==> src/rtl/chess_board_renderer_pkg.sv <==
// Shared definitions for the chess board renderer: chessman codes, layout
// byte bit positions, RGB565 palette and the frame FSM state encoding.
package chess_render_pkg;

   typedef enum logic [2:0] {
      EMPTY  = 3'd0,
      PAWN   = 3'd1,
      KNIGHT = 3'd2,
      ROOK   = 3'd3,
      BISHOP = 3'd4,
      QUEEN  = 3'd5,
      KING   = 3'd6
   } chessman_t;

   localparam int WHITE_BIT   = 3;
   localparam int CURSOR_BIT  = 4;
   localparam int LOCK_BIT    = 5;
   localparam int LOCKCUR_BIT = 6;

   localparam logic [15:0] SQ_LIGHT      = 16'hEF5B;
   localparam logic [15:0] SQ_DARK       = 16'hA44A;
   localparam logic [15:0] PIECE_WHITE   = 16'hFFFF;
   localparam logic [15:0] PIECE_BLACK   = 16'h0000;
   localparam logic [15:0] COL_CURSOR    = 16'h07E0;
   localparam logic [15:0] COL_LOCK      = 16'h001F;
   localparam logic [15:0] COL_LOCKCUR   = 16'hFFE0;
   localparam logic [15:0] COL_WIN_WHITE = 16'hF800;
   localparam logic [15:0] COL_WIN_BLACK = 16'h8010;

   typedef enum logic [1:0] {
      IDLE   = 2'd0,
      SNAP   = 2'd1,
      BOARD  = 2'd2,
      STATUS = 2'd3
   } state_t;

endpackage

==> src/rtl/chess_board_renderer_if.sv <==
// Pixel stream interface between the renderer and the display driver.
//   PixelValid / PixelReady : valid/ready handshake, one pixel per accept
//   PixelX, PixelY          : raster coordinate of the pixel on offer
//   PixelData               : RGB565 colour
// master = renderer (pixel source), slave = display driver (pixel sink).
interface chess_board_renderer_if;
   logic        PixelValid;
   logic        PixelReady;
   logic [8:0]  PixelX;
   logic [8:0]  PixelY;
   logic [15:0] PixelData;

   modport master (
      output PixelValid,
      output PixelX,
      output PixelY,
      output PixelData,
      input  PixelReady
   );

   modport slave (
      input  PixelValid,
      input  PixelX,
      input  PixelY,
      input  PixelData,
      output PixelReady
   );
endinterface

==> src/rtl/chess_board_renderer_sprite.sv <==
// Combinational 8x8 one-bit glyph ROM for chessman codes 1..6.
//   sprite_addr : {chessman[2:0], gy[2:0], gx[2:0]}
//   sprite_bit  : 1 where the glyph is drawn; always 0 for codes 0 and 7
// Each glyph is 8 rows of 8 bits, top row in the most significant byte and
// the leftmost pixel in the most significant bit of each row.
module chessman_sprite_rom
   import chess_render_pkg::*;
(
   input  logic [8:0] sprite_addr,
   output logic       sprite_bit
);

   localparam logic [63:0] GLYPH_PAWN   = 64'h0000_183C_3C18_3C7E;
   localparam logic [63:0] GLYPH_KNIGHT = 64'h001C_3E6E_0E1E_3E7E;
   localparam logic [63:0] GLYPH_ROOK   = 64'h005A_7E3C_3C3C_7E7E;
   localparam logic [63:0] GLYPH_BISHOP = 64'h0018_343C_3C18_3C7E;
   localparam logic [63:0] GLYPH_QUEEN  = 64'h005A_5A7E_3C3C_7E7E;
   localparam logic [63:0] GLYPH_KING   = 64'h187E_183C_7E3C_7EFF;

   logic [2:0]  man;
   logic [2:0]  gy;
   logic [2:0]  gx;
   logic [63:0] glyph;
   logic [7:0]  row_bits;

   assign man = sprite_addr[8:6];
   assign gy  = sprite_addr[5:3];
   assign gx  = sprite_addr[2:0];

   always_comb begin
      glyph = 64'h0;
      case (man)
         PAWN:    glyph = GLYPH_PAWN;
         KNIGHT:  glyph = GLYPH_KNIGHT;
         ROOK:    glyph = GLYPH_ROOK;
         BISHOP:  glyph = GLYPH_BISHOP;
         QUEEN:   glyph = GLYPH_QUEEN;
         KING:    glyph = GLYPH_KING;
         default: glyph = 64'h0;
      endcase
   end

   // Row gy sits (7-gy) bytes up from the LSB; ~gy is 7-gy for 3 bits.
   assign row_bits   = glyph[{~gy, 3'b000} +: 8];
   assign sprite_bit = row_bits[~gx];

endmodule

==> src/rtl/chess_board_renderer.sv <==
// Chess board renderer: snapshots the 64-square layout plus Player and
// Checkmate at the start of each frame, then streams the 8x8 board followed
// by a single-colour status strip as RGB565 pixels, one per handshake.
//   clock, reset  : clock, asynchronous active-low reset
//   Layout        : 64 squares x 8 bits, square i = row*8+col at [i*8 +: 8]
//   Player        : 1 = white to move (status colour when not game over)
//   Checkmate     : [0] game over, [1] winning player
//   FrameStart    : frame request, sampled only while idle
//   pix           : pixel stream (master side)
//   FrameBusy     : high from the snapshot cycle until the last acceptance
//   FrameDone     : one-cycle pulse after the last pixel is accepted
module chess_board_renderer
   import chess_render_pkg::*;
#(
   parameter int CHESS_SQUARES = 64,
   parameter int SQUARE_WIDTH  = 8,
   parameter int MATRIX_WIDTH  = CHESS_SQUARES * SQUARE_WIDTH,
   parameter int SQUARE_SHIFT  = 5,
   parameter int STATUS_ROWS   = 16
) (
   input  logic                    clock,
   input  logic                    reset,
   input  logic [MATRIX_WIDTH-1:0] Layout,
   input  logic                    Player,
   input  logic [1:0]              Checkmate,
   input  logic                    FrameStart,
   chess_board_renderer_if.master  pix,
   output logic                    FrameBusy,
   output logic                    FrameDone
);

   localparam int         BOARD_PX  = 8 << SQUARE_SHIFT;
   localparam logic [8:0] LAST_X    = 9'(BOARD_PX - 1);
   localparam logic [8:0] LAST_Y    = 9'(BOARD_PX + STATUS_ROWS - 1);
   localparam logic [8:0] STATUS_Y0 = 9'(BOARD_PX);

   state_t                  state;
   logic [MATRIX_WIDTH-1:0] snap_layout;
   logic                    snap_player;
   logic [1:0]              snap_cm;
   logic                    valid;
   logic [8:0]              x;
   logic [8:0]              y;
   logic [15:0]             data;

   logic                    accept;
   logic                    last_pix;
   logic                    in_snap;
   logic [MATRIX_WIDTH-1:0] src_layout;
   logic                    src_player;
   logic [1:0]              src_cm;
   logic [8:0]              nx;
   logic [8:0]              ny;
   logic [2:0]              col;
   logic [2:0]              row;
   logic [2:0]              gx;
   logic [2:0]              gy;
   logic [8:0]              sq_base;
   logic [SQUARE_WIDTH-1:0] sq_byte;
   logic                    glyph_on;
   logic [15:0]             next_colour;
   logic                    unused_sq_bit;

   function automatic logic [15:0] square_colour(
      input logic [SQUARE_WIDTH-1:0] sq,
      input logic                    glyph,
      input logic                    dark
   );
      if (glyph)                 return sq[WHITE_BIT] ? PIECE_WHITE : PIECE_BLACK;
      else if (sq[LOCKCUR_BIT])  return COL_LOCKCUR;
      else if (sq[LOCK_BIT])     return COL_LOCK;
      else if (sq[CURSOR_BIT])   return COL_CURSOR;
      else                       return dark ? SQ_DARK : SQ_LIGHT;
   endfunction

   function automatic logic [15:0] status_colour(
      input logic       player,
      input logic [1:0] cm
   );
      if (cm[0]) return cm[1] ? COL_WIN_WHITE : COL_WIN_BLACK;
      else       return player ? PIECE_WHITE : PIECE_BLACK;
   endfunction

   assign accept   = valid & pix.PixelReady;
   assign last_pix = (x == LAST_X) && (y == LAST_Y);
   assign in_snap  = (state == SNAP);

   // The first pixel is coloured in the same cycle the snapshot is taken,
   // so it reads the live inputs; every later pixel reads the snapshot.
   assign src_layout = in_snap ? Layout    : snap_layout;
   assign src_player = in_snap ? Player    : snap_player;
   assign src_cm     = in_snap ? Checkmate : snap_cm;

   always_comb begin
      nx = 9'd0;
      ny = 9'd0;
      if (!in_snap) begin
         if (x == LAST_X) begin
            nx = 9'd0;
            ny = y + 9'd1;
         end else begin
            nx = x + 9'd1;
            ny = y;
         end
      end
   end

   // Colour is computed for the coordinate about to be registered, so data
   // and X/Y leave the same flops together.
   assign col     = nx[SQUARE_SHIFT +: 3];
   assign row     = ny[SQUARE_SHIFT +: 3];
   assign gx      = nx[SQUARE_SHIFT-1 -: 3];
   assign gy      = ny[SQUARE_SHIFT-1 -: 3];
   assign sq_base = {row, col, 3'b000};
   assign sq_byte = src_layout[sq_base +: SQUARE_WIDTH];

   // Bit 7 of each square is reserved and not rendered.
   assign unused_sq_bit = sq_byte[SQUARE_WIDTH-1];

   chessman_sprite_rom u_sprite (
      .sprite_addr ({sq_byte[2:0], gy, gx}),
      .sprite_bit  (glyph_on)
   );

   assign next_colour = (ny >= STATUS_Y0) ? status_colour(src_player, src_cm)
                                          : square_colour(sq_byte, glyph_on, row[0] ^ col[0]);

   always_ff @(posedge clock or negedge reset) begin
      if (!reset) begin
         state       <= IDLE;
         snap_layout <= '0;
         snap_player <= 1'b0;
         snap_cm     <= 2'b00;
         valid       <= 1'b0;
         x           <= 9'd0;
         y           <= 9'd0;
         data        <= 16'h0;
         FrameBusy   <= 1'b0;
         FrameDone   <= 1'b0;
      end else begin
         FrameDone <= 1'b0;
         case (state)
            IDLE: begin
               if (FrameStart) begin
                  state     <= SNAP;
                  FrameBusy <= 1'b1;
               end
            end
            SNAP: begin
               snap_layout <= Layout;
               snap_player <= Player;
               snap_cm     <= Checkmate;
               valid       <= 1'b1;
               x           <= 9'd0;
               y           <= 9'd0;
               data        <= next_colour;
               state       <= BOARD;
            end
            BOARD, STATUS: begin
               if (accept) begin
                  if (last_pix) begin
                     valid     <= 1'b0;
                     FrameDone <= 1'b1;
                     FrameBusy <= 1'b0;
                     state     <= IDLE;
                  end else begin
                     x     <= nx;
                     y     <= ny;
                     data  <= next_colour;
                     state <= (ny >= STATUS_Y0) ? STATUS : BOARD;
                  end
               end
            end
            default: state <= IDLE;
         endcase
      end
   end

   assign pix.PixelValid = valid;
   assign pix.PixelX     = x;
   assign pix.PixelY     = y;
   assign pix.PixelData  = data;

endmodule

==> src/flat_wrapper.sv <==
// flat-port wrapper written by rule: the top's interface ports become plain ports
module chess_board_renderer_flat import chess_render_pkg::*;
#(
   parameter int CHESS_SQUARES = 64,
   parameter int SQUARE_WIDTH  = 8,
   parameter int MATRIX_WIDTH  = CHESS_SQUARES * SQUARE_WIDTH,
   parameter int SQUARE_SHIFT  = 5,
   parameter int STATUS_ROWS   = 16
)
  (clock, reset, Layout, Player, Checkmate, FrameStart, FrameBusy, FrameDone, pix_PixelValid, pix_PixelX, pix_PixelY, pix_PixelData, pix_PixelReady);
  chess_board_renderer_if pix_i ();
  input  logic clock;
  input  logic reset;
  input  logic [MATRIX_WIDTH-1:0] Layout;
  input  logic Player;
  input  logic [1:0] Checkmate;
  input  logic FrameStart;
  output logic FrameBusy;
  output logic FrameDone;
  output wire logic [$bits(pix_i.PixelValid)-1:0] pix_PixelValid;
  output wire logic [$bits(pix_i.PixelX)-1:0] pix_PixelX;
  output wire logic [$bits(pix_i.PixelY)-1:0] pix_PixelY;
  output wire logic [$bits(pix_i.PixelData)-1:0] pix_PixelData;
  input wire logic [$bits(pix_i.PixelReady)-1:0] pix_PixelReady;
  assign pix_PixelValid = pix_i.PixelValid;
  assign pix_PixelX = pix_i.PixelX;
  assign pix_PixelY = pix_i.PixelY;
  assign pix_PixelData = pix_i.PixelData;
  assign pix_i.PixelReady = pix_PixelReady;
  chess_board_renderer #(.CHESS_SQUARES(CHESS_SQUARES), .SQUARE_WIDTH(SQUARE_WIDTH), .MATRIX_WIDTH(MATRIX_WIDTH), .SQUARE_SHIFT(SQUARE_SHIFT), .STATUS_ROWS(STATUS_ROWS)) u_core (.clock(clock), .reset(reset), .Layout(Layout), .Player(Player), .Checkmate(Checkmate), .FrameStart(FrameStart), .pix(pix_i), .FrameBusy(FrameBusy), .FrameDone(FrameDone));
endmodule
==> config.mk <==
export PLATFORM = ihp-sg13g2
export DESIGN_NAME = chess_board_renderer_flat
export DESIGN_NICKNAME = d
export VERILOG_FILES = /design/src/rtl/chess_board_renderer_pkg.sv /design/src/rtl/chess_board_renderer_if.sv /design/src/rtl/chess_board_renderer_sprite.sv /design/src/rtl/chess_board_renderer.sv /design/src/flat_wrapper.sv
export SDC_FILE = /design/constraint.sdc
export NUM_CORES = 1
export LEC_CHECK = 0
export BUFFER_PORTS_ARGS = -buffer_cell sg13g2_buf_2
export CORE_ASPECT_RATIO = 1.5
export CORE_MARGIN = 22
export CORE_UTILIZATION = 56
export CTS_BUF_LIST = sg13g2_buf_16
export DETAILED_ROUTE_END_ITERATION = 6
export GPL_TIMING_DRIVEN = 0
export PLACE_DENSITY = 0.78
export SYNTH_ARGS = -nofsm -noshare
export SYNTH_HDL_FRONTEND = slang
export SYNTH_HIERARCHICAL = 1
export SYNTH_SLANG_ARGS = --single-unit
==> constraint.sdc <==
create_clock -name clock -period 3.9 [get_ports clock]
set_input_delay 0.39 -clock clock [delete_from_list [all_inputs] [get_ports clock]]
set_output_delay 0.39 -clock clock [all_outputs]
set_load 0.05 [all_outputs]
==> impl_metrics.env, run 1 <==
export IMPL_worstSetupStartpointType="flop"
export IMPL_synth_area_leaders="dfrbpq_1, mux2_1, mux4_1"
export IMPL_finalHoldViolCount=0
export IMPL_start_util_pct=56.5
export IMPL_grt_pass1_wl_um=213000
export IMPL_worstPathArrival_ps=4140
export IMPL_first_iter_violations=2809
export IMPL_taps=0
export IMPL_cts_root_buf="buf_16"
export IMPL_fmaxAchievable_ghz=0.253
export IMPL_skew_ps=12.1
export IMPL_ys_seq_elements=485
export IMPL_power_frac_seq_pct=47.0
export IMPL_fin_hold_ws_ps=232
export IMPL_syn_avg_cell_area_um2=20.8
export IMPL_power_frac_clock_pct=30.8
export IMPL_cts_buffers=78
export IMPL_grt_pass1_vias=23400
export IMPL_slowest_delay_ps=190
export IMPL_setup_viol=4
export IMPL_layout_drive_gt1_share_pct=28.6
export IMPL_hpwl_um=127000
export IMPL_leakage_nw=2060
export IMPL_end_kind="flop"
export IMPL_rsz0062_at_grt="true"
export IMPL_dieArea_mm2=0.112
export IMPL_diodes=0
export IMPL_dr_pass1_iters=6
export IMPL_final_seq_area_mm2=0.0238
export IMPL_syn_inst=2260
export IMPL_coreArea_mm2=0.0830
export IMPL_routed_wl_um=160000
export IMPL_min_period_over_period_pct=101
export IMPL_cp_top_family="buffers and inverters"
export IMPL_drc=0
export IMPL_min_path_cells=3
export IMPL_crit_slowest_cell="dfrbpq_2"
export IMPL_worst_slew_pin_slew_ps=522
export IMPL_crit_top_cell="buf_8"
export IMPL_synth_ff_type="dfrbpq_1"
export IMPL_overflow=0
export IMPL_post_drt_wl_per_cell_um=50.6
export IMPL_ys_seq_area_share_pct=50.6
export IMPL_ir_drop_uv=4820
export IMPL_cts_sinks=485
export IMPL_hp_class="in -> reg"
export IMPL_num_rows=93
export IMPL_synth_cell_types=39
export IMPL_dr_wl_metal4_um=22500
export IMPL_fin_util_pct=71.4
export IMPL_total_power_mw=14.9
export IMPL_clk_pin_slew_ps=20
export IMPL_p_int_mw=11.4
export IMPL_power_switching_mw=3.48
export IMPL_yosysWarnings=5
export IMPL_grt_usage_pct=17.9
export IMPL_crit_required_ps=4090
export IMPL_worstSetupPathType="reg -> reg"
export IMPL_vias=24200
export IMPL_yosys_area_top_type_share_pct=50.6
export IMPL_cp_max_fo=8
export IMPL_combPwrFrac_pct=22.3
export IMPL_drt_antenna_violating_nets=0
export IMPL_area_delta_synth_final_pct=26.3
export IMPL_antenna_found_initial=0
export IMPL_min_period_ps=3950
export IMPL_slew_violations=0
export IMPL_die_x_um=280
export IMPL_synth_top_area_cell="dfrbpq_1"
export IMPL_ctsHoldBuffers=0
export IMPL_path_depth=32
export IMPL_mappedNetlistNets=2779
export IMPL_slew_headroom_pct=79.2
export IMPL_swShare_pct=23.4
export IMPL_reg2reg_depth=32
export IMPL_clk_latency_ps=320
export IMPL_multi_input_area_mm2=0.0200
export IMPL_violations="fanout limit, setup timing"
export IMPL_num_io_pins=556
export IMPL_fillers=3375
export IMPL_cp_buffers_inverters=13
export IMPL_htreeDepth=4
export IMPL_fin_nets=3676
export IMPL_fanout_violations=1
export IMPL_finalWorstSetupSlack_ps=-50.6
export IMPL_clockBufferDepth=3
export IMPL_portBuffers=491
export IMPL_grt_max_degree=17
export IMPL_wl_metal2_um=66900
export IMPL_power_density_mw_per_mm2=251
export IMPL_place_gp_congestion=0.636
export IMPL_status="finished, violations left"
export IMPL_metal3_length_um=68800
export IMPL_dieHeight_um=399
export IMPL_maxCapViolCount=0
export IMPL_syn_cell_area_mm2=0.0469
export IMPL_tritoncts="done"
export IMPL_via_per_inst=7.67
[cells in the final DEF, fill, tap and decap left out, drive strengths merged, types with 6 or more instances in the layout]
master,n
a21oi,82
o21ai,170
a221oi,47
xor2,6
or2,14
inv,64
a21o,22
nand4,53
nand2b,35
nand3,82
and2,19
nor4,22
or3,9
and3,11
nor2b,17
mux4,55
mux2,471
buf,1131
a22oi,43
nand2,123
dfrbpq,485
nor3,61
nor2,108
xnor2,13
or4,6
[synthesized netlist by cell type, types with 13 or more instances]
| cell | number |
|---|---|
| or2_1 | 14 |
| nor2_1 | 101 |
| buf_4 | 61 |
| a221oi_1 | 47 |
| nand4_1 | 53 |
| buf_2 | 84 |
| buf_8 | 36 |
| buf_1 | 49 |
| xnor2_1 | 13 |
| nand2b_1 | 35 |
| o21ai_1 | 170 |
| dfrbpq_1 | 485 |
| nor4_1 | 19 |
| nand2_1 | 114 |
| a22oi_1 | 43 |
| and2_1 | 19 |
| a21oi_1 | 79 |
| mux2_1 | 471 |
| nor3_1 | 56 |
| a21o_1 | 21 |
| inv_1 | 63 |
| mux4_1 | 55 |
| nor2b_1 | 14 |
| nand3_1 | 82 |
[sequential cells by signal (all words and copies together), names as in the netlist]
name	cells
u_core/FrameDone	1
u_core/pix.PixelValid	1
u_core/FrameBusy	1
u_core/snap_cm	2
u_core/snap_layout	448
u_core/pix.PixelY	9
u_core/pix.PixelData	11
u_core/state	2
u_core/snap_player	1
u_core/pix.PixelX	9
[final timing paths]
check	from	to	slack (ps)
worst max-delay path	u_core/state[1]	u_core/pix.PixelData[14]	-50
worst min-delay path	Layout[252]	u_core/snap_layout[252]	230
worst max register to register	u_core/state[1]	u_core/pix.PixelData[14]	-50
worst min register to register	u_core/pix.PixelData[0]	u_core/pix.PixelData[0]	290
max in group asynchronous	reset	u_core/pix.PixelX[5]	2060
min in group asynchronous	reset	u_core/pix.PixelY[5]	870
[kinds of logic after synthesis]
| family | synth area share, % |
|---|---|
| buf+inv | 7.10 |
| xor+xnor | 0.588 |
| mux | 22.7 |
| compound gates | 7.96 |
| flops | 50.6 |
| simple gates | 11.0 |
[metal layers]
metal	up-vias	track usage (%)	part of all wire (%)
Metal2	11600	39.5	42
Metal4	254	5.47	14
Metal5	-	0.112	1.1
Metal1	10400	-	-
Metal3	2026	28.0	43
[worst reg2reg max path, delay by kind of cell (launching register included)]
family                 cells  stage delay, ps
AO/OA/AOI/OAI              7             850
buffers and inverters     13            1280
flip-flops                 1             190
multiplexers               4             680
AND/OR/NAND/NOR            8             840
[through the flow]
| stage | area (µm²) | setup TNS, ps | std cells | worst slack (ps) |
|---|---|---|---|---|
| finish | 59200 | -134 | 3159 | -50.6 |
| detailed placement | 53100 | -43440 | 2993 | -2140 |
| floorplan | 46900 | 0 | 2260 | 536 |
| CTS | 58300 | 0 | 3094 | 1.40 |
| global placement | 51400 | -1081180 | 2751 | -2430 |
| global route | 59200 | -1360 | 3159 | -184 |
[cell type report]
cell class	instances	share of cell area [%]
Clock inverter	1	0.0184
Inverter	63	0.600
Buffer	223	5.59
Clock buffer	81	6.20
Timing Repair Buffer	827	13.8
Sequential cell	485	40.1
Multi-Input combinational cell	1479	33.7
[power by group through the flow]
stage,clock network (mW),logic [mW],registers (mW)
floorplan,0,1.80,7.11
global placement,0,2.78,7.15
detailed placement,0,2.96,7.01
CTS,4.54,3.10,6.98
global route,4.72,3.41,7.00
finish,4.58,3.31,6.99
[timing repair]
item,4_1_cts,5_1_grt
cloned,0,0
gates resized for setup,216,66
hold endpoints to repair,0,0
endpoints found under the setup margin,126,11
pin swaps,21,34
setup buffers,22,72
No activity file was read; power rests on OpenSTA's default activity.
==> inputs of run 2 (changes only) <==
--- a/config.mk
+++ b/config.mk
@@ -5,14 +5,16 @@
 export SDC_FILE = /design/constraint.sdc
 export NUM_CORES = 1
 export LEC_CHECK = 0
+export ABC_CLOCK_PERIOD_IN_PS = 3900
 export BUFFER_PORTS_ARGS = -buffer_cell sg13g2_buf_2
 export CORE_ASPECT_RATIO = 1.5
-export CORE_MARGIN = 22
+export CORE_MARGIN = 18
 export CORE_UTILIZATION = 56
 export CTS_BUF_LIST = sg13g2_buf_16
 export DETAILED_ROUTE_END_ITERATION = 6
 export GPL_TIMING_DRIVEN = 0
 export PLACE_DENSITY = 0.78
+export SKIP_CTS_REPAIR_TIMING = 1
 export SYNTH_ARGS = -nofsm -noshare
 export SYNTH_HDL_FRONTEND = slang
 export SYNTH_HIERARCHICAL = 1
==> impl_metrics.env, run 2 (synthesized netlist as in run 1, its figures left out) <==
export IMPL_max_flop_register="u_core/snap_layout"
export IMPL_grt_pass1_vias=23300
export IMPL_dr_pass1_iters=7
export IMPL_status="finished, violations left"
export IMPL_first_iter_violations=3199
export IMPL_setup_viol=12
export IMPL_slew_headroom_pct=78.9
export IMPL_start_util_pct=56.6
export IMPL_metal3_length_um=67300
export IMPL_cts_root_buf="buf_16"
export IMPL_coreArea_mm2=0.0829
export IMPL_die_x_um=272
export IMPL_clockBufferDepth=3
export IMPL_overflow=0
export IMPL_crit_slowest_cell="o21ai_1"
export IMPL_crit_required_ps=4090
export IMPL_worstSetupPathType="reg -> reg"
export IMPL_grt_usage_pct=18.1
export IMPL_worstSetupStartpointType="flop"
export IMPL_violations="DRC, fanout limit, setup timing"
export IMPL_taps=0
export IMPL_maxCapViolCount=0
export IMPL_end_kind="flop"
export IMPL_dieHeight_um=391
export IMPL_min_period_over_period_pct=103
export IMPL_fillers=3323
export IMPL_place_gp_congestion=0.665
export IMPL_via_per_inst=7.64
export IMPL_total_power_mw=14.9
export IMPL_antenna_found_initial=0
export IMPL_post_place_ws_ps=-2190
export IMPL_reg2reg_depth=35
export IMPL_rsz0062_at_grt="true"
export IMPL_grt_max_degree=17
export IMPL_vias=24600
export IMPL_holdPathEnd="u_core/snap_layout[285]"
export IMPL_r2r_start="u_core/state[1]"
export IMPL_area_delta_synth_final_pct=26.8
export IMPL_portBuffers=491
export IMPL_layout_drive_gt1_share_pct=27.6
export IMPL_cp_max_fo=8
export IMPL_dieArea_mm2=0.106
export IMPL_ir_drop_uv=6340
export IMPL_reg2reg_slack_ps=-100
export IMPL_num_rows=93
export IMPL_wl_metal2_um=65200
export IMPL_finalHoldViolCount=0
export IMPL_worstPathArrival_ps=4190
export IMPL_cts_buffers=78
export IMPL_skew_ps=9.53
export IMPL_dr_wl_metal4_um=25100
export IMPL_fanout_violations=1
export IMPL_rr_endpoint="u_core/pix.PixelData[14]"
export IMPL_clk_pin_slew_ps=30
export IMPL_fmaxAchievable_ghz=0.250
export IMPL_min_path_cells=3
export IMPL_final_seq_area_mm2=0.0238
export IMPL_routed_wl_um=159000
export IMPL_fin_cells=3223
export IMPL_cts_sinks=485
export IMPL_tritoncts="done"
export IMPL_htreeDepth=4
export IMPL_fin_nets=3740
export IMPL_slowest_delay_ps=280
export IMPL_post_drt_wl_per_cell_um=49.4
export IMPL_fin_hold_ws_ps=229
export IMPL_num_io_pins=556
export IMPL_drc=1
export IMPL_dp_cells=2996
export IMPL_crit_top_cell="buf_16"
export IMPL_finalWorstSetupSlack_ps=-104
export IMPL_leakage_nw=2040
export IMPL_worst_slew_pin_slew_ps=529
export IMPL_min_period_ps=4000
export IMPL_slew_violations=0
export IMPL_min_from="Layout[285]"
export IMPL_final_cell_mix="buf_2, dfrbpq_1, mux2_1"
export IMPL_mostFrequentLayoutCell="buf_2"
export IMPL_largest_register_ff_count=448
export IMPL_power_density_mw_per_mm2=250
export IMPL_multi_input_area_mm2=0.0199
export IMPL_hp_class="in -> reg"
export IMPL_grt_pass1_wl_um=208000
export IMPL_clk_latency_ps=330
export IMPL_hpwl_um=125000
export IMPL_drt_antenna_violating_nets=0
export IMPL_diodes=0
-- run 2: changes by cell type in the layout (fill, tap and decap cells not counted), moves of 2 or more --
cell	delta
nand2b_2	-2
buf_8	+2
buf_2	-3
nand2b_1	+2
a21oi_2	-4
buf_1	+69
nor2b_1	+2
buf_16	-6
a21oi_1	+4
nor2b_2	-2
buf_4	+2
-- run 2: layout make-up --
cell class,count,area share (%)
multi-input combinational,1479,33.5
clock inverter,1,0.0183
sequential,485,40.0
clock buffer,81,6.18
buffer,221,5.39
inverter,63,0.589
timing repair buffer,893,14.4
-- run 2: layer usage --
layer	up-vias	track usage, %	part of all wire, %
Metal1	10500	-	-
Metal2	11600	38.9	41
Metal3	2226	28.3	42
Metal4	264	6.43	16
Metal5	-	0.268	1.1
-- run 2: worst max path at each step --
stage	depth (start not counted)	slack, ps	start	to
floorplan	26	540	u_core/pix.PixelX[2]	u_core/pix.PixelData[14]
global placement	1	-2530	reset	u_core/snap_layout[214]
detailed placement	38	-2190	u_core/state[1]	u_core/pix.PixelData[14]
CTS	38	-2200	u_core/state[1]	u_core/pix.PixelData[13]
global route	33	-270	u_core/state[1]	u_core/pix.PixelData[14]
finish	35	-100	u_core/state[1]	u_core/pix.PixelData[14]
-- run 2: critical path, delay by kind of cell, from the launching register on --
family | cells | cell delay, ps
AO/OA/AOI/OAI | 6 | 790
AND/OR/NAND/NOR | 7 | 700
buffers and inverters | 18 | 1470
flip-flops | 1 | 190
multiplexers | 4 | 680
-- run 2: stage by stage --
step	instance area [µm²]	util, %	setup TNS (ps)
6_report	59500	71.8	-591
5_1_grt	59500	71.8	-2780
4_1_cts	56800	68.6	-38550
3_5_place_dp	53200	64.2	-35620
3_3_place_gp	51400	62.0	-1091680
2_1_floorplan	46900	-	0
-- run 2: where the power goes --
group / switching (mW) / total [mW] / internal (mW)
clock: 1.58 / 4.60 / 3.02
combinational: 1.80 / 3.31 / 1.51
sequential: 0.122 / 6.99 / 6.86
total: 3.50 / 14.9 / 11.4
